===== src/rtl/adder_pkg.sv =====
// Shared sizing constants for the ripple-carry adder and its registered result.
package adder_pkg;
  localparam int ADDER_WIDTH        = 8;
  localparam int ADDER_RESULT_WIDTH = ADDER_WIDTH + 1;
endpackage


===== src/rtl/full_adder.sv =====
// One-bit full adder: the single stage repeated along the carry chain.
module full_adder (
  input  logic a,
  input  logic b,
  input  logic cin,
  output logic s,
  output logic cout
);
  assign s    = a ^ b ^ cin;
  assign cout = (a & b) | (a & cin) | (b & cin);
endmodule


===== src/rtl/adder_8bit.sv =====
// Ripple-carry adder with combinational sum/carry/overflow and a registered
// copy of {Cout,S}. Only the registered copy sees clk and rst.
module adder_8bit
  import adder_pkg::*;
#(
  parameter int WIDTH = ADDER_WIDTH
) (
  input  logic             clk,
  input  logic             rst,
  input  logic [WIDTH-1:0] A,
  input  logic [WIDTH-1:0] B,
  input  logic             Cin,
  output logic [WIDTH-1:0] S,
  output logic             Cout,
  output logic             V,
  output logic [WIDTH-1:0] S_q,
  output logic             Cout_q
);

  // Each stage owns its carry-in/carry-out, so the chain is a sequence of
  // distinct nets rather than bits of one vector feeding back on itself.
  for (genvar i = 0; i < WIDTH; i++) begin : g_stage
    logic ci;
    logic co;
    if (i == 0) begin : g_first
      assign ci = Cin;
    end else begin : g_rest
      assign ci = g_stage[i-1].co;
    end
    full_adder u_fa (
      .a   (A[i]),
      .b   (B[i]),
      .cin (ci),
      .s   (S[i]),
      .cout(co)
    );
  end

  assign Cout = g_stage[WIDTH-1].co;
  // Signed overflow: carry into the sign bit differs from carry out of it.
  assign V    = g_stage[WIDTH-1].ci ^ g_stage[WIDTH-1].co;

  always_ff @(posedge clk or posedge rst) begin
    if (rst) begin
      S_q    <= '0;
      Cout_q <= 1'b0;
    end else begin
      S_q    <= S;
      Cout_q <= Cout;
    end
  end

endmodule


===== config.mk =====
export PLATFORM = asap7
export DESIGN_NAME = adder_8bit
export DESIGN_NICKNAME = d
export VERILOG_FILES = /design/src/rtl/adder_pkg.sv /design/src/rtl/full_adder.sv /design/src/rtl/adder_8bit.sv
export SDC_FILE = /design/constraint.sdc
export NUM_CORES = 1
export LEC_CHECK = 0
export ABC_AREA = 1
export BUFFER_PORTS_ARGS = -buffer_cell BUFx2_ASAP7_75t_R
export CAP_MARGIN = 5
export CORE_MARGIN = 2
export CORE_UTILIZATION = 32
export CORNER = BC
export DETAILED_ROUTE_END_ITERATION = 16
export GPL_TIMING_DRIVEN = 0
export HOLD_SLACK_MARGIN = 6.0
export PLACE_DENSITY = 0.65
export SYNTH_ARGS = -nofsm -noshare
export SYNTH_HDL_FRONTEND = slang
export SYNTH_SLANG_ARGS = --single-unit

===== constraint.sdc =====
# times in ps, capacitances in fF
create_clock -name clk -period 320 [get_ports clk]
set_input_delay 32 -clock clk [delete_from_list [all_inputs] [get_ports clk]]
set_output_delay 32 -clock clk [all_outputs]
set_load 3 [all_outputs]

===== asap7_excerpts/config.mk =====
# From asap7/config.mk (excerpt)
# The design's config.mk overrides what is set with ?=.
export DONT_USE_CELLS          = *x1p*_ASAP7* *xp*_ASAP7*
export DONT_USE_CELLS          += SDF* ICG*
export IO_PLACER_H             ?= M4
export IO_PLACER_V             ?= M5
export PLACE_DENSITY ?= 0.60
export MIN_ROUTING_LAYER       ?= M2
export MIN_CLK_ROUTING_LAYER   ?= M4
export MAX_ROUTING_LAYER       ?= M7

===== asap7_excerpts/tech.lef =====
# From asap7/lef/asap7_tech_1x_201209.lef (excerpt)
LAYER M2
  TYPE ROUTING ;
  DIRECTION HORIZONTAL ;
  WIDTH 0.018 ;
  PITCH 0.045 0.036 ;
END M2
LAYER M3
  TYPE ROUTING ;
  DIRECTION VERTICAL ;
  PITCH 0.036 ;
  WIDTH 0.018 ;
END M3
LAYER M4
  TYPE ROUTING ;
  DIRECTION HORIZONTAL ;
  PITCH 0.048 ;
  WIDTH 0.024 ;
END M4
LAYER M5
  TYPE ROUTING ;
  DIRECTION VERTICAL ;
  PITCH 0.048 ;
  WIDTH 0.024 ;
END M5
LAYER M6
  TYPE ROUTING ;
  DIRECTION HORIZONTAL ;
  PITCH 0.064 ;
  WIDTH 0.032 ;
END M6
LAYER M7
  TYPE ROUTING ;
  DIRECTION VERTICAL ;
  PITCH 0.064 ;
  WIDTH 0.032 ;
  TYPE ROUTING ;
  DIRECTION VERTICAL ;
END M7
# From asap7/lef/asap7sc7p5t_28_R_1x_220121a.lef (excerpt)
SITE asap7sc7p5t
  CLASS CORE ;
  SIZE 0.054 BY 0.270 ;
END asap7sc7p5t

===== asap7_excerpts/setRC.tcl =====
# From asap7/setRC.tcl (excerpt)
# Resistance in kohm and capacitance in fF, per um of wire. Final timing uses extracted values instead.
set_layer_rc -layer M2 -resistance 4.62311E-02 -capacitance 1.84542E-01
set_layer_rc -layer M3 -resistance 3.63251E-02 -capacitance 1.53955E-01
set_layer_rc -layer M4 -resistance 2.03083E-02 -capacitance 1.89434E-01
set_layer_rc -layer M5 -resistance 1.93005E-02 -capacitance 1.71593E-01
set_layer_rc -layer M6 -resistance 1.18619E-02 -capacitance 1.76146E-01
set_layer_rc -layer M7 -resistance 1.25311E-02 -capacitance 1.47030E-01
set_wire_rc -signal -resistance 3.23151E-02 -capacitance 1.73323E-01
set_wire_rc -clock -resistance 5.13971E-02 -capacitance 1.44549E-01

===== asap7_excerpts/cells.lib =====
/* An excerpt, not the whole library; the values are those that the flow read. Cells: for some kinds
   of gate, the type with the most instances after synthesis of the first run. It also covers part
   of the worst setup path after synthesis of the first run. Delay tables are given for some arcs of
   that path. Of an arc's conditions, only those that set its delay on the path are kept. All files
   have the units and conditions of the first. Other cells, attributes and tables are omitted. */
/* asap7/lib/NLDM/asap7sc7p5t_INVBUF_RVT_FF_nldm_220122.lib.gz */
library (asap7sc7p5t_INVBUF_RVT_FF_nldm_211120) {
  delay_model : table_lookup;
  capacitive_load_unit (1,ff);
  leakage_power_unit : "1pW";
  time_unit : "1ps";
  voltage_unit : "1V";
  nom_temperature : 0;
  nom_voltage : 0.77;
  operating_conditions (PVT_0P77V_0C) {
    process : 1;
    temperature : 0;
    voltage : 0.77;
  }
  lu_table_template (delay_template_7x7_x1) {
    variable_1 : input_net_transition;
    variable_2 : total_output_net_capacitance;
  }
  cell (BUFx2_ASAP7_75t_R) {
    area : 0.0729;
    leakage_power () {
      value : 86.9786;
    }
    pin (Y) {
      direction : output;
      function : "A";
      timing () {
        related_pin : "A";
        timing_sense : positive_unate;
        timing_type : combinational;
        cell_rise (delay_template_7x7_x1) {
          index_1 ("5, 10, 20, 40, 80, 160, 320");
          index_2 ("1.44, 2.88, 5.76, 11.52, 23.04, 46.08, 92.16");
          values ( \
            "12.833, 15.1458, 19.2469, 27.0069, 42.2618, 72.6543, 133.354", \
            "14.375, 16.6819, 20.7855, 28.5441, 43.7948, 74.1835, 134.892", \
            "17.1077, 19.4002, 23.4934, 31.2509, 46.5124, 76.8973, 137.61", \
            "20.8177, 23.184, 27.2907, 35.1222, 50.3904, 80.7705, 141.482", \
            "25.6039, 28.1015, 32.3042, 40.0777, 55.4388, 85.8452, 146.558", \
            "31.6728, 34.398, 38.8072, 46.5747, 61.8341, 92.0182, 152.527", \
            "38.4882, 41.6179, 46.4592, 54.3858, 69.8277, 100.137, 160.306" \
          );
        }
      }
    }
    pin (A) {
      direction : input;
      capacitance : 0.577042;
    }
  }
  cell (INVx1_ASAP7_75t_R) {
    area : 0.04374;
    leakage_power () {
      value : 32.6162;
    }
    pin (Y) {
      direction : output;
      function : "!A";
      timing () {
        related_pin : "A";
        timing_sense : negative_unate;
        timing_type : combinational;
        cell_rise (delay_template_7x7_x1) {
          index_1 ("5, 10, 20, 40, 80, 160, 320");
          index_2 ("0.72, 1.44, 2.88, 5.76, 11.52, 23.04, 46.08");
          values ( \
            "5.14806, 7.10554, 10.9386, 18.4988, 33.611, 63.8098, 124.057", \
            "6.61307, 8.77241, 12.5882, 20.1878, 35.2695, 65.3812, 125.717", \
            "8.68634, 11.5546, 16.0743, 23.6779, 38.7117, 68.7532, 129.057", \
            "11.5826, 15.3862, 21.4407, 30.6086, 45.8807, 76.0423, 136.01", \
            "15.5679, 20.7902, 28.861, 41.2033, 59.6935, 89.9615, 149.886", \
            "21.3729, 28.3053, 39.0587, 55.8996, 80.5968, 117.616, 178.899", \
            "30.1036, 39.2435, 53.6985, 75.924, 109.691, 159.007, 233.942" \
          );
        }
      }
    }
    pin (A) {
      direction : input;
      capacitance : 0.683716;
    }
  }
}
/* asap7/lib/NLDM/asap7sc7p5t_SIMPLE_RVT_FF_nldm_211120.lib.gz */
library (asap7sc7p5t_SIMPLE_RVT_FF_nldm_250407) {
  lu_table_template (delay_template_7x7) {
    variable_1 : input_net_transition;
    variable_2 : total_output_net_capacitance;
  }
  cell (FAx1_ASAP7_75t_R) {
    area : 0.20412;
    cell_leakage_power : 145.43;
    leakage_power () {
      value : 145.43;
    }
    pin (CON) {
      direction : output;
      function : "(!A * !B) + (!A * !CI) + (!B * !CI)";
      timing () {
        related_pin : "CI";
        timing_sense : negative_unate;
        timing_type : combinational;
        when : "(!A * B)";
        cell_rise (delay_template_7x7) {
          index_1 ("5, 10, 20, 40, 80, 160, 320");
          index_2 ("0.72, 1.44, 2.88, 5.76, 11.52, 23.04, 46.08");
          values ( \
            "13.4748, 17.357, 24.9282, 39.8634, 69.5852, 128.93, 247.564", \
            "14.9002, 18.8075, 26.4331, 41.4159, 71.1427, 130.533, 249.192", \
            "17.9819, 21.8717, 29.5052, 44.5427, 74.3594, 133.754, 252.422", \
            "23.0376, 27.7676, 35.8551, 50.8996, 80.7694, 140.195, 258.893", \
            "29.8491, 36.0523, 46.5197, 63.7903, 93.7402, 153.196, 271.911", \
            "39.5308, 47.439, 60.9668, 83.2717, 119.301, 179.353, 298.026", \
            "53.6574, 63.7387, 81.1901, 110.409, 157.159, 230.078, 350.627" \
          );
        }
      }
    }
    pin (SN) {
      direction : output;
      function : "(A * B * !CI) + (A * !B * CI) + (!A * B * CI) + (!A * !B * !CI)";
    }
    pin (A) {
      direction : input;
      capacitance : 2.04328;
    }
    pin (B) {
      direction : input;
      capacitance : 2.24198;
    }
    pin (CI) {
      direction : input;
      capacitance : 1.65129;
    }
  }
}
/* asap7/lib/NLDM/asap7sc7p5t_SEQ_RVT_FF_nldm_220123.lib */
library (asap7sc7p5t_SEQ_RVT_FF_nldm_220123) {
  cell (DFFASRHQNx1_ASAP7_75t_R) {
    area : 0.37908;
    leakage_power () {
      value : 190.671;
    }
    pin (QN) {
      direction : output;
      function : "IQN";
    }
    pin (CLK) {
      direction : input;
      capacitance : 0.503152;
    }
    pin (D) {
      direction : input;
      capacitance : 0.623429;
    }
    pin (RESETN) {
      direction : input;
      capacitance : 0.802909;
    }
    pin (SETN) {
      direction : input;
      capacitance : 1.16446;
    }
    ff (IQN,IQNN) {
      clear : "!SETN";
      clocked_on : "CLK";
      next_state : "!D";
      preset : "!RESETN";
    }
  }
}

# Yosys cells after proc, flatten, opt, wreduce, memory -nomap -nowiden
# Cells that the tools add are included.
dict set report word_totals {
  elab_cells 59
  reg_bits 9
  in_bits 19
}
dict set report classes {
  bitwise_logic 57
}
# op count
set ops {}
lappend ops {{$and 1x1->1} 24}
lappend ops {{$xor 1x1->1} 17}
lappend ops {{$or 1x1->1} 16}

# Depth between registers and ports, before layout
# Gate-level depths: netlist of the first run.
dict set report depth {
  depth_word 25
  depth_mapped 17
  mapped_depth_nobuf 16
}

# Modules after synthesis
# A second synthesis of the first run with hierarchy kept.
dict set report hier_totals {
  hier_cells 45
  area_unflattened_um2 6.867
}
# module cells_per_inst instances area_each_um2 seq_area_each_um2
set modules_own_cells {}
lappend modules_own_cells {adder_8bit 21 1 4.068 3.412}
lappend modules_own_cells {full_adder 3 8 0.350 0.000}

# Worst setup path before layout of the first run
# Ideal clock, no wire load.
dict set report synth_timing {
  kind {input-to-output}
  from {input port B[0]}
  to {output port S[7]}
  setup_slack_ps -4.4
  required_time_ps 288.0
  arrival_time_ps 292.4
  cell_stages 17
  path_cell_list {FAx1 -> INVx1 -> FAx1 -> INVx1 -> FAx1 -> INVx1 -> FAx1 -> INVx1 -> FAx1 -> INVx1 -> FAx1 -> INVx1 -> FAx1 -> INVx4 -> FAx1 -> INVx1 -> BUFx2}
}
dict set report synth_via {
  elab_chain_cells 22
  word_cells_on_any_way 29
  classes_between {29 x bitwise}
}
# item line
set synth_rtl {}
lappend synth_rtl {{from (decl)} adder_8bit.sv:11} ;# input logic [WIDTH-1:0] B,
lappend synth_rtl {{$and 1x1->1} full_adder.sv:10} ;# assign cout = (a & b) | (a & cin) | (b & cin);
lappend synth_rtl {{$or 1x1->1} full_adder.sv:10}
lappend synth_rtl {{$or 1x1->1 *} full_adder.sv:10}
lappend synth_rtl {{$and 1x1->1} full_adder.sv:10}
lappend synth_rtl {{$or 1x1->1} full_adder.sv:10}
lappend synth_rtl {{$or 1x1->1 *} full_adder.sv:10}
lappend synth_rtl {{$and 1x1->1} full_adder.sv:10}
lappend synth_rtl {{$or 1x1->1} full_adder.sv:10}
lappend synth_rtl {{[... 6 more ...]} -}
lappend synth_rtl {{$or 1x1->1 *} full_adder.sv:10}
lappend synth_rtl {{$and 1x1->1} full_adder.sv:10}
lappend synth_rtl {{$or 1x1->1} full_adder.sv:10}
lappend synth_rtl {{$or 1x1->1 *} full_adder.sv:10}
lappend synth_rtl {{$and 1x1->1} full_adder.sv:10}
lappend synth_rtl {{$or 1x1->1} full_adder.sv:10}
lappend synth_rtl {{$or 1x1->1 *} full_adder.sv:10}
lappend synth_rtl {{$xor 1x1->1 *} full_adder.sv:9} ;# assign s = a ^ b ^ cin;
lappend synth_rtl {{to (decl)} adder_8bit.sv:13} ;# output logic [WIDTH-1:0] S,
# Every way passes the cells marked *; elsewhere a longest branch is shown, timed or not.

# Worst setup path after layout of the first run
# Ends and elaborated chain as after synthesis.

# Cells and area after synthesis of the first run, for the excerpt's cell types
# lib_cell count area_um2
set synth_cells_by_type {}
lappend synth_cells_by_type {INVx1 27 1.181}
lappend synth_cells_by_type {DFFASRHQNx1 9 3.412}
lappend synth_cells_by_type {FAx1 8 1.633}
lappend synth_cells_by_type {BUFx2 8 0.583}
lappend synth_cells_by_type {{other types (4)} 5 0.510}
lappend synth_cells_by_type {{all cells} 57 7.319}

# Cell delays on the worst setup path before layout of the first run
# Ideal clock, no wire load.
dict set report synth_launch {
  kind {input-to-output}
  port_arrival_ps 32.0
}
# lib_cell pins edges input_transition_ps fanout load_fF arc_delay_ps
set synth_arcs {}
lappend synth_arcs {FAx1 {B -> CON} {fall -> rise} 0.0 1 0.68 13.4}
lappend synth_arcs {INVx1 {A -> Y} {rise -> fall} 24.3 1 1.65 11.4}
lappend synth_arcs {FAx1 {CI -> CON} {fall -> rise} 13.9 1 0.68 15.9}
lappend synth_arcs {INVx1 {A -> Y} {rise -> fall} 25.6 1 1.65 11.6}
lappend synth_arcs {FAx1 {CI -> CON} {fall -> rise} 14.2 1 0.68 16.0}
lappend synth_arcs {INVx1 {A -> Y} {rise -> fall} 25.6 1 1.65 11.6}
lappend synth_arcs {FAx1 {CI -> CON} {fall -> rise} 14.2 1 0.68 16.0}
lappend synth_arcs {INVx1 {A -> Y} {rise -> fall} 25.6 1 1.65 11.6}
lappend synth_arcs {FAx1 {CI -> CON} {fall -> rise} 14.2 1 0.68 16.0}
lappend synth_arcs {INVx1 {A -> Y} {rise -> fall} 25.6 1 1.65 11.6}
lappend synth_arcs {FAx1 {CI -> CON} {fall -> rise} 14.2 1 0.68 16.0}
lappend synth_arcs {INVx1 {A -> Y} {rise -> fall} 25.6 1 1.65 11.6}
lappend synth_arcs {FAx1 {CI -> CON} {fall -> rise} 14.2 2 3.68 31.9}
lappend synth_arcs {INVx4 {A -> Y} {rise -> fall} 56.8 2 2.74 9.6}
lappend synth_arcs {FAx1 {CI -> SN} {fall -> fall} 13.3 1 0.68 28.1}
lappend synth_arcs {INVx1 {A -> Y} {fall -> rise} 19.1 2 1.20 10.4}
lappend synth_arcs {BUFx2 {A -> Y} {rise -> rise} 12.5 1 3.00 17.5}
dict set report synth_capture {
  arrival_time_ps 292.4
  required_time_ps 288.0
  setup_slack_ps -4.4
}

==> results of run 1 <==
==> registers in the layout (all words and copies together) (netlist names) <==
signal  count
Cout_q      1
S_q         8
==> per-stage QoR <==
step	hold slack [ps]	cell area [µm²]
after global routing	12.88	12.38
after CTS	12.64	12.23
final	12.51	12.38
after detailed placement	42.26	11.36
after floorplan	29.14	7.669
after global placement	41.93	11.36
==> worst min path at each step <==
stage	start	endpoint	slack, ps	cells past startpoint
3_3_place_gp	rst	S_q[0]$_DFF_PP0_	42	2
2_1_floorplan	rst	Cout_q$_DFF_PP0_	29	1
6_report	rst	S_q[1]$_DFF_PP0_	13	2
5_1_grt	rst	S_q[0]$_DFF_PP0_	13	2
3_5_place_dp	rst	S_q[1]$_DFF_PP0_	42	2
4_1_cts	rst	S_q[1]$_DFF_PP0_	13	2
==> layer usage <==
| metal | part of all wire | vias to the layer above |
|---|---|---|
| M7 | 0 | - |
| M6 | 0 | 0 |
| M5 | 0.18 | 0 |
| M4 | 0.10 | 33 |
| M3 | 0.49 | 47 |
| M2 | 0.22 | 241 |
| M1 | - | 208 |
==> critical path: cells and delay by family <==
family     cells  cell delay, ps
buf+inv       10             120
fa+ha+maj      8             160
==> cell type report <==
type	count	share of cell area
well taps	34	0.08009
inverters	28	0.1025
tie cells	9	0.03180
flip-flops and latches	9	0.2756
clock buffers	4	0.03651
multi-input cells	11	0.1625
repair buffers	39	0.2756
plain buffers	6	0.03534
==> power groups by stage <==
stage / Sequential [mW] / Combinational (mW) / Clock [mW]
after floorplan: 0.0501 / 0.0450 / 0
after CTS: 0.0494 / 0.0791 / 0.0482
final: 0.0494 / 0.0781 / 0.0479
after global routing: 0.0497 / 0.0822 / 0.0500
after global placement: 0.0502 / 0.0737 / 0
after detailed placement: 0.0503 / 0.0743 / 0
==> what timing repair did <==
action / in CTS / in global routing
endpoints found under the hold margin: 0 / 0
endpoints found under the setup margin: 4 / 4
pin swaps: 9 / 9
setup buffers: 2 / 1
gates resized for setup: 14 / 2
==> cells by family (layout without fill, tap and decap cells) <==
family | after synthesis | in the layout | share of synthesized area
AO/OA/AOI/OAI | 2 | 2 | 0.03187
adder cells (fa/ha/maj) | 8 | 8 | 0.2231
buffers and inverters | 36 | 77 | 0.2530
flip-flops | 9 | 9 | 0.4661
other | 1 | 9 | 0.005976
AND/OR/NAND/NOR | 1 | 1 | 0.01992
==> layout by cell type (no fill, tap or decap) <==
cell                     synthesis  layout
NOR2x2_ASAP7_75t_R               1       1
BUFx6f_ASAP7_75t_R               0       4
BUFx12f_ASAP7_75t_R              0       1
INVx4_ASAP7_75t_R                1       1
BUFx12_ASAP7_75t_R               0       1
TIEHIx1_ASAP7_75t_R              1       9
BUFx2_ASAP7_75t_R                8      39
INVx1_ASAP7_75t_R               27      27
DFFASRHQNx1_ASAP7_75t_R          9       9
AOI21x1_ASAP7_75t_R              2       2
BUFx4f_ASAP7_75t_R               0       1
FAx1_ASAP7_75t_R                 8       8
BUFx3_ASAP7_75t_R                0       3
==> run_summary.xml, run 1 <==
<?xml version="1.0" encoding="UTF-8"?>
<metrics>
  <group name="drt">
    <metric name="drtAntennaViolNets" unit="">0</metric>
    <metric name="wirelength_m2" unit="µm">37</metric>
    <metric name="drt-initial-drc-count" unit="">24</metric>
    <metric name="drtPass1Iterations" unit="">2</metric>
    <metric name="detailroute.wirelength.m3" unit="µm">82</metric>
    <metric name="route.final.wire_length" unit="µm">167</metric>
    <metric name="viasPerCell" unit="">3.779</metric>
    <metric name="wire_length_per_cell" unit="µm">1.193</metric>
    <metric name="route.vias.total" unit="">529</metric>
    <metric name="m4WireLength" unit="µm">17</metric>
    <metric name="number_of_remaining_drc_errors" unit="">0</metric>
  </group>
  <group name="synthesis">
    <metric name="synth.avg_cell_area" unit="µm²">0.1284</metric>
    <metric name="yosys-top-cells-count" unit="">INVx1_ASAP7_75t_R, DFFASRHQNx1_ASAP7_75t_R, BUFx2_ASAP7_75t_R, FAx1_ASAP7_75t_R, AOI21x1_ASAP7_75t_R</metric>
    <metric name="synth_ff_type" unit="">DFFASRHQNx1_ASAP7_75t_R</metric>
    <metric name="netlist_instances" unit="">57</metric>
    <metric name="syn_area" unit="µm²">7.319</metric>
    <metric name="yosysTopAreaCellShare" unit="">0.4661</metric>
    <metric name="ys_seq_area_frac" unit="">0.4661</metric>
    <metric name="netlist-cell-type-count" unit="">8</metric>
    <metric name="synthTopCellsByArea" unit="">DFFASRHQNx1_ASAP7_75t_R, FAx1_ASAP7_75t_R, INVx1_ASAP7_75t_R</metric>
    <metric name="postSynthRegisterBits" unit="">9</metric>
    <metric name="synth_top_cell_by_area" unit="">DFFASRHQNx1_ASAP7_75t_R</metric>
    <metric name="postSynth.asyncResetShare" unit="">1.000</metric>
    <metric name="yosysWarningCount" unit="">1</metric>
    <metric name="synthMostInstantiatedCell" unit="">INVx1_ASAP7_75t_R</metric>
  </group>
  <group name="power_and_ir_drop">
    <metric name="fin_total_pwr" unit="µW">175.5</metric>
    <metric name="clkPwrFrac" unit="">0.273</metric>
    <metric name="switchingPower" unit="µW">57.94</metric>
    <metric name="internal_power" unit="µW">117.5</metric>
    <metric name="comb_power_share" unit="">0.445</metric>
    <metric name="netSwitchingFraction" unit="">0.3302</metric>
    <metric name="p_per_area" unit="mW/mm²">14170</metric>
    <metric name="seq_power_share" unit="">0.281</metric>
    <metric name="peak_vdd_ir" unit="mV">5.553</metric>
    <metric name="total_leakage_power" unit="nW">5.921</metric>
  </group>
  <group name="timing">
    <metric name="fin_ws" unit="ps">-26.39</metric>
    <metric name="final.period_utilization" unit="">1.082</metric>
    <metric name="fmax" unit="MHz">2887</metric>
    <metric name="timing.final.max_slew_violations" unit="">0</metric>
    <metric name="setup_viol" unit="">3</metric>
    <metric name="tightest_slew" unit="ps">52.97</metric>
    <metric name="finalWorstPathRequiredPeriod" unit="ps">346.4</metric>
    <metric name="tns" unit="ps">-55.29</metric>
    <metric name="relative_max_transition_margin" unit="">0.8345</metric>
    <metric name="hold_viol_final" unit="">0</metric>
    <metric name="rsz0062_at_grt" unit="">true</metric>
  </group>
  <group name="die">
    <metric name="chipWidth" unit="µm">8.782</metric>
    <metric name="dieHeight" unit="µm">8.782</metric>
    <metric name="initial_core_util" unit="">0.3394</metric>
    <metric name="die_area" unit="µm²">77.12</metric>
    <metric name="row_count" unit="">17</metric>
    <metric name="placeableCoreArea" unit="µm²">21.56</metric>
    <metric name="io_pins" unit="">38</metric>
  </group>
  <group name="layout">
    <metric name="sequential_cell_area" unit="µm²">3.412</metric>
    <metric name="syn_to_final_growth" unit="%">69.13</metric>
    <metric name="postLayoutCoreUtil" unit="">0.5740</metric>
    <metric name="post_layout_nonfiller_instances" unit="">140</metric>
    <metric name="nets" unit="">134</metric>
    <metric name="drive_gt1_frac" unit="">0.4811</metric>
    <metric name="area_of_the_multi_input_gates" unit="µm²">2.012</metric>
    <metric name="final.fill_count" unit="">134</metric>
    <metric name="antenna-diode-count" unit="">0</metric>
  </group>
  <group name="grt">
    <metric name="grt_util_m2" unit="">0.03692</metric>
    <metric name="busiest_layer_in_global_routing" unit="">M3</metric>
    <metric name="grt_first_pass_wirelength" unit="µm">275</metric>
    <metric name="grt.m3_usage" unit="">0.05927</metric>
    <metric name="first_global_vias" unit="">597</metric>
    <metric name="groute.layer.m4.usage" unit="">0.01321</metric>
    <metric name="grt_overflow" unit="">0</metric>
    <metric name="groute.usage.overall" unit="">0.02846</metric>
    <metric name="grt_max_degree" unit="">10</metric>
  </group>
  <group name="setup_path">
    <metric name="path_common_cell" unit="">FAx1_ASAP7_75t_R</metric>
    <metric name="end_kind" unit="">output pin</metric>
    <metric name="cp.arrival" unit="ps">314</metric>
    <metric name="critical-path-slowest-cell" unit="">FAx1_ASAP7_75t_R</metric>
    <metric name="critical_path.max_stage_delay" unit="ps">31</metric>
    <metric name="critPathLaunch" unit="">B[0]</metric>
    <metric name="cell_chain_of_the_critical_path" unit="">BUFx12f &gt; FAx1 &gt; INVx1 &gt; FAx1 &gt; INVx1 &gt; FAx1 &gt; INVx1 &gt; FAx1 &gt; INVx1 &gt; FAx1 &gt; INVx1 &gt; FAx1 &gt; INVx1 &gt; FAx1 &gt; INVx4 &gt; FAx1 &gt; INVx1 &gt; BUFx6f</metric>
    <metric name="startpoint_class" unit="">input pin</metric>
    <metric name="worst_endpoint_required_time" unit="ps">288</metric>
    <metric name="path_max_fanout" unit="">2</metric>
    <metric name="worst-setup-path-type" unit="">in -&gt; out</metric>
    <metric name="worst_setup_path_endpoint" unit="">S[7]</metric>
  </group>
  <group name="cts">
    <metric name="ctsLongestPathBuffers" unit="">2</metric>
    <metric name="clock_tree.htree_level_count" unit="">1</metric>
    <metric name="clk_pin_slew_worst_paths" unit="ps">13</metric>
    <metric name="clockRootBuffer" unit="">BUFx2_ASAP7_75t_R</metric>
    <metric name="cts_tree" unit="">built</metric>
    <metric name="postCtsHoldBufs" unit="">0</metric>
    <metric name="numClockSinks" unit="">9</metric>
    <metric name="cts_made_buffers" unit="">3</metric>
  </group>
  <group name="placed_design">
    <metric name="placement.setup.worst_slack" unit="ps">-48.43</metric>
    <metric name="gp_routability_congestion" unit="">0.4878</metric>
    <metric name="dpl.cell_count" unit="">136</metric>
    <metric name="port_buffers" unit="">37</metric>
    <metric name="place_hpwl" unit="µm">167</metric>
  </group>
  <group name="job">
    <metric name="cap_viol_max_count" unit="">0</metric>
  </group>
  <group name="run_status">
    <metric name="violations" unit="">negative setup slack</metric>
    <metric name="outcome" unit="">finished with violations</metric>
  </group>
  <group name="hold_path">
    <metric name="hold_class" unit="">in -&gt; async</metric>
  </group>
</metrics>
(Power assumes the default switching activity.)
==> inputs of run 2 (changes only) <==
--- a/config.mk
+++ b/config.mk
@@ -14,7 +14,8 @@
 export DETAILED_ROUTE_END_ITERATION = 16
 export GPL_TIMING_DRIVEN = 0
 export HOLD_SLACK_MARGIN = 6.0
-export PLACE_DENSITY = 0.65
+export PLACE_DENSITY = 0.66
+export RECOVER_POWER = 100
 export SYNTH_ARGS = -nofsm -noshare
 export SYNTH_HDL_FRONTEND = slang
 export SYNTH_SLANG_ARGS = --single-unit
==> run 2 against run 1 <==
Against the previous run:
- the flow still finishes with violations (negative setup slack)
- routed wire length increased by 14%
- critical path depth increased by 1
- setup slack got worse by 7.2 ps
- sequential share of layout area decreased by 0.91 points
- flip-flop and latch count unchanged
- critical endpoint unchanged
- critical path type unchanged
- via count increased by 11%
- sequential power about the same
- final cell count increased by 5.0%
- utilization increased by 2.0 points
- largest power group unchanged
- combinational power increased by 13%
- largest cell class unchanged
- die area unchanged
- power decreased by 4.1%
==> run_summary.xml, run 2 (synthesis results as in run 1) <==
<?xml version="1.0" encoding="UTF-8"?>
<metrics>
  <group name="run_status">
    <metric name="outcome" unit="">finished with violations</metric>
    <metric name="violations" unit="">negative setup slack</metric>
  </group>
  <group name="setup_path">
    <metric name="path_common_cell" unit="">FAx1_ASAP7_75t_R</metric>
    <metric name="worst_setup_path_endpoint" unit="">S[7]</metric>
    <metric name="startpoint_class" unit="">input pin</metric>
    <metric name="critical_path.max_stage_delay" unit="ps">31</metric>
    <metric name="critPathLaunch" unit="">B[0]</metric>
    <metric name="worst-setup-path-type" unit="">in -&gt; out</metric>
    <metric name="worst_endpoint_required_time" unit="ps">288</metric>
    <metric name="critical-path-slowest-cell" unit="">FAx1_ASAP7_75t_R</metric>
    <metric name="path_depth" unit="">19</metric>
    <metric name="worst-path-buf-inv" unit="">11</metric>
    <metric name="path_delay_family" unit="">adder cells</metric>
    <metric name="path_max_fanout" unit="">2</metric>
    <metric name="cell_chain_of_the_critical_path" unit="">BUFx12f &gt; FAx1 &gt; INVx1 &gt; FAx1 &gt; INVx1 &gt; FAx1 &gt; INVx1 &gt; FAx1 &gt; INVx1 &gt; FAx1 &gt; INVx1 &gt; FAx1 &gt; INVx1 &gt; FAx1 &gt; INVx4 &gt; FAx1 &gt; INVx1 &gt; BUFx3 &gt; BUFx6f</metric>
    <metric name="cp.arrival" unit="ps">322</metric>
    <metric name="end_kind" unit="">output pin</metric>
  </group>
  <group name="power_and_ir_drop">
    <metric name="p_per_area" unit="mW/mm²">13140</metric>
    <metric name="total_leakage_power" unit="nW">6.171</metric>
    <metric name="peak_vdd_ir" unit="mV">3.444</metric>
  </group>
  <group name="placed_design">
    <metric name="port_buffers" unit="">37</metric>
    <metric name="gp_routability_congestion" unit="">0.4843</metric>
    <metric name="place_hpwl" unit="µm">172.7</metric>
    <metric name="placement.setup.worst_slack" unit="ps">-48.67</metric>
    <metric name="placement.cell_area" unit="µm²">11.36</metric>
  </group>
  <group name="layout">
    <metric name="final_cell_area" unit="µm²">12.80</metric>
    <metric name="postLayoutCoreUtil" unit="">0.5936</metric>
    <metric name="nets" unit="">141</metric>
    <metric name="syn_to_final_growth" unit="%">74.90</metric>
    <metric name="layout_commonest_cell" unit="">BUFx2_ASAP7_75t_R</metric>
    <metric name="most-common-layout-cells" unit="">BUFx2_ASAP7_75t_R, INVx1_ASAP7_75t_R, BUFx3_ASAP7_75t_R, DFFASRHQNx1_ASAP7_75t_R, TIEHIx1_ASAP7_75t_R</metric>
    <metric name="drive_gt1_frac" unit="">0.5133</metric>
    <metric name="antenna-diode-count" unit="">0</metric>
    <metric name="largest-register" unit="">S_q</metric>
    <metric name="largest_registers" unit="">S_q: 8 flops, Cout_q: 1 flops</metric>
    <metric name="largest_reg_flops" unit="">8</metric>
  </group>
  <group name="timing">
    <metric name="fin_ws" unit="ps">-33.60</metric>
    <metric name="tns" unit="ps">-74.75</metric>
    <metric name="final.period_utilization" unit="">1.105</metric>
    <metric name="fmax" unit="MHz">2828</metric>
    <metric name="timing.final.max_slew_violations" unit="">0</metric>
    <metric name="setup_viol" unit="">4</metric>
    <metric name="relative_max_transition_margin" unit="">0.8335</metric>
    <metric name="finalWorstPathRequiredPeriod" unit="ps">353.6</metric>
    <metric name="tightest_slew" unit="ps">53.29</metric>
    <metric name="fin_hold_ws" unit="ps">13.41</metric>
    <metric name="hold_viol_final" unit="">0</metric>
    <metric name="rsz0062_at_grt" unit="">true</metric>
  </group>
  <group name="die">
    <metric name="dieHeight" unit="µm">8.782</metric>
    <metric name="placeableCoreArea" unit="µm²">21.56</metric>
    <metric name="chipWidth" unit="µm">8.782</metric>
    <metric name="io_pins" unit="">38</metric>
    <metric name="row_count" unit="">17</metric>
    <metric name="initial_core_util" unit="">0.3394</metric>
    <metric name="die_area" unit="µm²">77.12</metric>
  </group>
  <group name="grt">
    <metric name="groute.usage.overall" unit="">0.03345</metric>
    <metric name="grt_max_degree" unit="">10</metric>
    <metric name="first_global_vias" unit="">683</metric>
    <metric name="grt_overflow" unit="">0</metric>
    <metric name="busiest_layer_in_global_routing" unit="">M3</metric>
    <metric name="grt_first_pass_wirelength" unit="µm">320</metric>
    <metric name="grt_util_m2" unit="">0.04336</metric>
    <metric name="groute.layer.m4.usage" unit="">0.01426</metric>
    <metric name="grt.m3_usage" unit="">0.07319</metric>
  </group>
  <group name="cts">
    <metric name="numClockSinks" unit="">9</metric>
    <metric name="clockRootBuffer" unit="">BUFx2_ASAP7_75t_R</metric>
    <metric name="clk_pin_slew_worst_paths" unit="ps">12</metric>
    <metric name="postCtsHoldBufs" unit="">0</metric>
    <metric name="ctsLongestPathBuffers" unit="">2</metric>
    <metric name="cts_tree" unit="">built</metric>
    <metric name="cts_made_buffers" unit="">3</metric>
    <metric name="clock_tree.htree_level_count" unit="">1</metric>
  </group>
  <group name="drt">
    <metric name="viasPerCell" unit="">3.986</metric>
    <metric name="drt-initial-drc-count" unit="">30</metric>
    <metric name="number_of_remaining_drc_errors" unit="">0</metric>
    <metric name="drtPass1Iterations" unit="">2</metric>
    <metric name="route.vias.total" unit="">586</metric>
    <metric name="wire_length_per_cell" unit="µm">1.299</metric>
    <metric name="drtAntennaViolNets" unit="">0</metric>
    <metric name="route.final.wire_length" unit="µm">191</metric>
  </group>
  <group name="job">
    <metric name="cap_viol_max_count" unit="">0</metric>
  </group>
  <group name="hold_path">
    <metric name="hold_class" unit="">in -&gt; async</metric>
  </group>
</metrics>
run 2: changes by cell type in the layout (fill, tap and decap cells not counted):
| cell | delta |
|---|---|
| BUFx12_ASAP7_75t_R | -1 |
| BUFx2_ASAP7_75t_R | +1 |
| BUFx4f_ASAP7_75t_R | -1 |
| BUFx3_ASAP7_75t_R | +8 |
run 2: final cells by class:
| type | instances | area (µm²) |
|---|---|---|
| Buffer | 8 | 0.6124 |
| Clock buffer | 4 | 0.2916 |
| Fill cell | 132 | 8.763 |
| Inverter | 28 | 1.268 |
| Multi-Input combinational cell | 11 | 2.012 |
| Sequential cell | 9 | 3.412 |
| Tap cell | 34 | 0.9914 |
| Tie cell | 9 | 0.3937 |
| Timing Repair Buffer | 44 | 3.820 |
run 2: worst min-delay path by stage:
stage	startpoint	to	slack (ps)	cells past startpoint
2_1_floorplan	rst	Cout_q$_DFF_PP0_	29	1
3_3_place_gp	rst	S_q[0]$_DFF_PP0_	42	2
3_5_place_dp	rst	S_q[0]$_DFF_PP0_	43	2
4_1_cts	rst	S_q[0]$_DFF_PP0_	14	2
5_1_grt	rst	S_q[2]$_DFF_PP0_	14	2
6_report	rst	S_q[0]$_DFF_PP0_	13	2
run 2: layer usage:
layer  wire [µm]  share of wire  vias to the layer above
M1             -              -                      222
M2            41           0.21                      290
M3           103           0.54                       41
M4            16          0.084                       33
M5            30           0.16                        0
M6             0              0                        0
M7             0              0                        -
run 2: what timing repair did:
action | in CTS | in global routing
setup endpoints to repair | 4 | 5
gates resized for setup | 16 | 1
pin swaps | 2 | 2
setup buffers | 8 | 4
run 2: power by group:
group          switching [mW]  internal [mW]  total (mW)
registers             0.00211         0.0473      0.0494
logic                  0.0440         0.0445      0.0885
clock network          0.0138         0.0165      0.0303
run 2: stage by stage:
step	cells	power, mW
after floorplan	65	0.09508
after global placement	136	0.1239
after detailed placement	136	0.1249
after CTS	148	0.1705
after global routing	147	0.1748
final	147	0.1682
==> inputs of run 3 (changes only) <==
--- a/config.mk
+++ b/config.mk
@@ -12,7 +12,6 @@
 export CORE_UTILIZATION = 32
 export CORNER = BC
 export DETAILED_ROUTE_END_ITERATION = 16
-export GPL_TIMING_DRIVEN = 0
 export HOLD_SLACK_MARGIN = 6.0
 export PLACE_DENSITY = 0.66
 export RECOVER_POWER = 100
==> run 3 against run 2 <==
Against the previous run:
- the flow still finishes with violations (negative setup slack)
- critical path depth fell by 1
- maximum frequency rose by 2.1%
- via count fell by 12%
- flip-flop and latch count did not move
- routed wire length fell by 12%
- first-iteration DRC count fell by 83%
- global-route usage fell by 0.46 points
- final area fell by 8.1%
- utilization fell by 4.8 points
- critical endpoint unchanged
- largest cell class is now flip-flops and latches
- largest power group unchanged
==> run_summary.xml, run 3 (synthesis results as in run 1) <==
<?xml version="1.0" encoding="UTF-8"?>
<metrics>
  <group name="grt">
    <metric name="first_global_vias" unit="">571</metric>
    <metric name="grt_overflow" unit="">0</metric>
    <metric name="busiest_layer_in_global_routing" unit="">M3</metric>
    <metric name="grt_first_pass_wirelength" unit="µm">269</metric>
    <metric name="grt.m3_usage" unit="">0.06046</metric>
    <metric name="groute.usage.overall" unit="">0.02881</metric>
    <metric name="grt_util_m2" unit="">0.03501</metric>
    <metric name="grt_max_degree" unit="">10</metric>
    <metric name="groute.layer.m4.usage" unit="">0.01268</metric>
  </group>
  <group name="die">
    <metric name="initial_core_util" unit="">0.3394</metric>
    <metric name="row_count" unit="">17</metric>
    <metric name="chipWidth" unit="µm">8.782</metric>
    <metric name="placeableCoreArea" unit="µm²">21.56</metric>
    <metric name="io_pins" unit="">38</metric>
    <metric name="dieHeight" unit="µm">8.782</metric>
    <metric name="die_area" unit="µm²">77.12</metric>
  </group>
  <group name="layout">
    <metric name="most-common-layout-cells" unit="">BUFx2_ASAP7_75t_R, INVx1_ASAP7_75t_R, DFFASRHQNx1_ASAP7_75t_R, TIEHIx1_ASAP7_75t_R, FAx1_ASAP7_75t_R</metric>
    <metric name="largest_reg_flops" unit="">8</metric>
    <metric name="layout_commonest_cell" unit="">BUFx2_ASAP7_75t_R</metric>
    <metric name="nets" unit="">130</metric>
    <metric name="syn_to_final_growth" unit="%">60.76</metric>
    <metric name="largest_registers" unit="">S_q: 8 flops, Cout_q: 1 flops</metric>
    <metric name="antenna-diode-count" unit="">0</metric>
    <metric name="largest-register" unit="">S_q</metric>
    <metric name="drive_gt1_frac" unit="">0.4608</metric>
  </group>
  <group name="cts">
    <metric name="ctsLongestPathBuffers" unit="">2</metric>
    <metric name="numClockSinks" unit="">9</metric>
    <metric name="clk_pin_slew_worst_paths" unit="ps">12</metric>
    <metric name="cts_tree" unit="">built</metric>
    <metric name="cts_made_buffers" unit="">3</metric>
    <metric name="clock_tree.htree_level_count" unit="">1</metric>
    <metric name="clockRootBuffer" unit="">BUFx2_ASAP7_75t_R</metric>
  </group>
  <group name="setup_path">
    <metric name="worst-setup-path-type" unit="">in -&gt; out</metric>
    <metric name="worst_endpoint_required_time" unit="ps">288</metric>
    <metric name="cp.arrival" unit="ps">314</metric>
    <metric name="startpoint_class" unit="">input pin</metric>
    <metric name="path_max_fanout" unit="">2</metric>
    <metric name="end_kind" unit="">output pin</metric>
  </group>
  <group name="drt">
    <metric name="viasPerCell" unit="">3.787</metric>
    <metric name="route.final.wire_length" unit="µm">169</metric>
    <metric name="drtPass1Iterations" unit="">2</metric>
    <metric name="drtAntennaViolNets" unit="">0</metric>
    <metric name="wire_length_per_cell" unit="µm">1.243</metric>
    <metric name="number_of_remaining_drc_errors" unit="">0</metric>
    <metric name="route.vias.total" unit="">515</metric>
    <metric name="drt-initial-drc-count" unit="">5</metric>
  </group>
  <group name="timing">
    <metric name="fmax" unit="MHz">2887</metric>
    <metric name="hold_viol_final" unit="">0</metric>
    <metric name="timing.final.max_slew_violations" unit="">0</metric>
    <metric name="fin_ws" unit="ps">-26.39</metric>
    <metric name="tns" unit="ps">-62.30</metric>
    <metric name="tightest_slew" unit="ps">55.80</metric>
    <metric name="final.period_utilization" unit="">1.082</metric>
    <metric name="finalWorstPathRequiredPeriod" unit="ps">346.4</metric>
    <metric name="relative_max_transition_margin" unit="">0.8256</metric>
    <metric name="setup_viol" unit="">3</metric>
    <metric name="rsz0062_at_grt" unit="">true</metric>
  </group>
  <group name="placed_design">
    <metric name="gp_routability_congestion" unit="">0.4724</metric>
    <metric name="port_buffers" unit="">37</metric>
    <metric name="placement.setup.worst_slack" unit="ps">-28.58</metric>
    <metric name="place_hpwl" unit="µm">164.5</metric>
  </group>
  <group name="power_and_ir_drop">
    <metric name="total_leakage_power" unit="nW">5.388</metric>
    <metric name="peak_vdd_ir" unit="mV">3.078</metric>
    <metric name="p_per_area" unit="mW/mm²">12840</metric>
  </group>
  <group name="hold_path">
    <metric name="hold_class" unit="">in -&gt; async</metric>
  </group>
  <group name="run_status">
    <metric name="outcome" unit="">finished with violations</metric>
    <metric name="violations" unit="">negative setup slack</metric>
  </group>
  <group name="job">
    <metric name="cap_viol_max_count" unit="">0</metric>
  </group>
</metrics>
[run 3: how the worst max path moves through the flow]
stage | start | end
floorplan | B[0] | S[7]
global route | B[0] | S[7]
global placement | B[0] | S[7]
detailed placement | B[0] | S[7]
CTS | B[0] | S[7]
finish | B[0] | S[7]
[run 3: layer usage]
layer  wire [µm]  up-vias  share of wire
M1             -      200              -
M2            37      245           0.22
M5            31        0           0.18
M4            15       30          0.089
M6             0        0              0
M7             0        -              0
M3            85       40           0.50
[run 3: final cells by class]
class | instances | area (µm²)
inverters | 28 | 1.268
clock buffers | 4 | 0.2916
tie cells | 9 | 0.3937
well taps | 34 | 0.9914
fillers | 136 | 9.798
repair buffers | 41 | 3.397
flip-flops and latches | 9 | 3.412
multi-input cells | 11 | 2.012
[run 3: per-stage QoR]
stage	util	hold WS, ps	cells	cell area [µm²]	power (mW)
final	0.5456	13.71	136	11.77	0.1510
after global routing	0.5456	13.76	136	11.77	0.1575
after CTS	0.5409	13.88	135	11.66	0.1522
after detailed placement	0.5118	42.45	131	11.04	0.1196
after global placement	0.5118	41.98	131	11.04	0.1190
after floorplan	-	29.14	65	7.669	0.09508
[run 3: power by group]
part           internal, mW  switching, mW  total (mW)  leakage, nW
clock network        0.0165         0.0133      0.0298        0.174
logic                0.0318         0.0401      0.0718         4.14
registers            0.0473        0.00214      0.0494         1.07
[run 3: what timing repair did]
item                                   in CTS  in global routing
pin swaps                                   1                  1
setup buffers                               0                  2
resized for setup                          13                  2
setup endpoints to repair                   4                  4
endpoints found under the hold margin       0                  0
cloned                                      0                  0
hold buffers                                0                  0
[run 3: critical path, cell delays in order]
cell and delay (ps):
BUFx6f_ASAP7_75t_R 10, FAx1_ASAP7_75t_R 15, INVx1_ASAP7_75t_R 12, FAx1_ASAP7_75t_R 17, INVx1_ASAP7_75t_R 12, FAx1_ASAP7_75t_R 16, INVx1_ASAP7_75t_R 12, FAx1_ASAP7_75t_R 16
INVx1_ASAP7_75t_R 12, FAx1_ASAP7_75t_R 16, INVx1_ASAP7_75t_R 12, FAx1_ASAP7_75t_R 17, INVx1_ASAP7_75t_R 12, FAx1_ASAP7_75t_R 32, INVx4_ASAP7_75t_R 9, FAx1_ASAP7_75t_R 32
INVx1_ASAP7_75t_R 13, BUFx3_ASAP7_75t_R 16
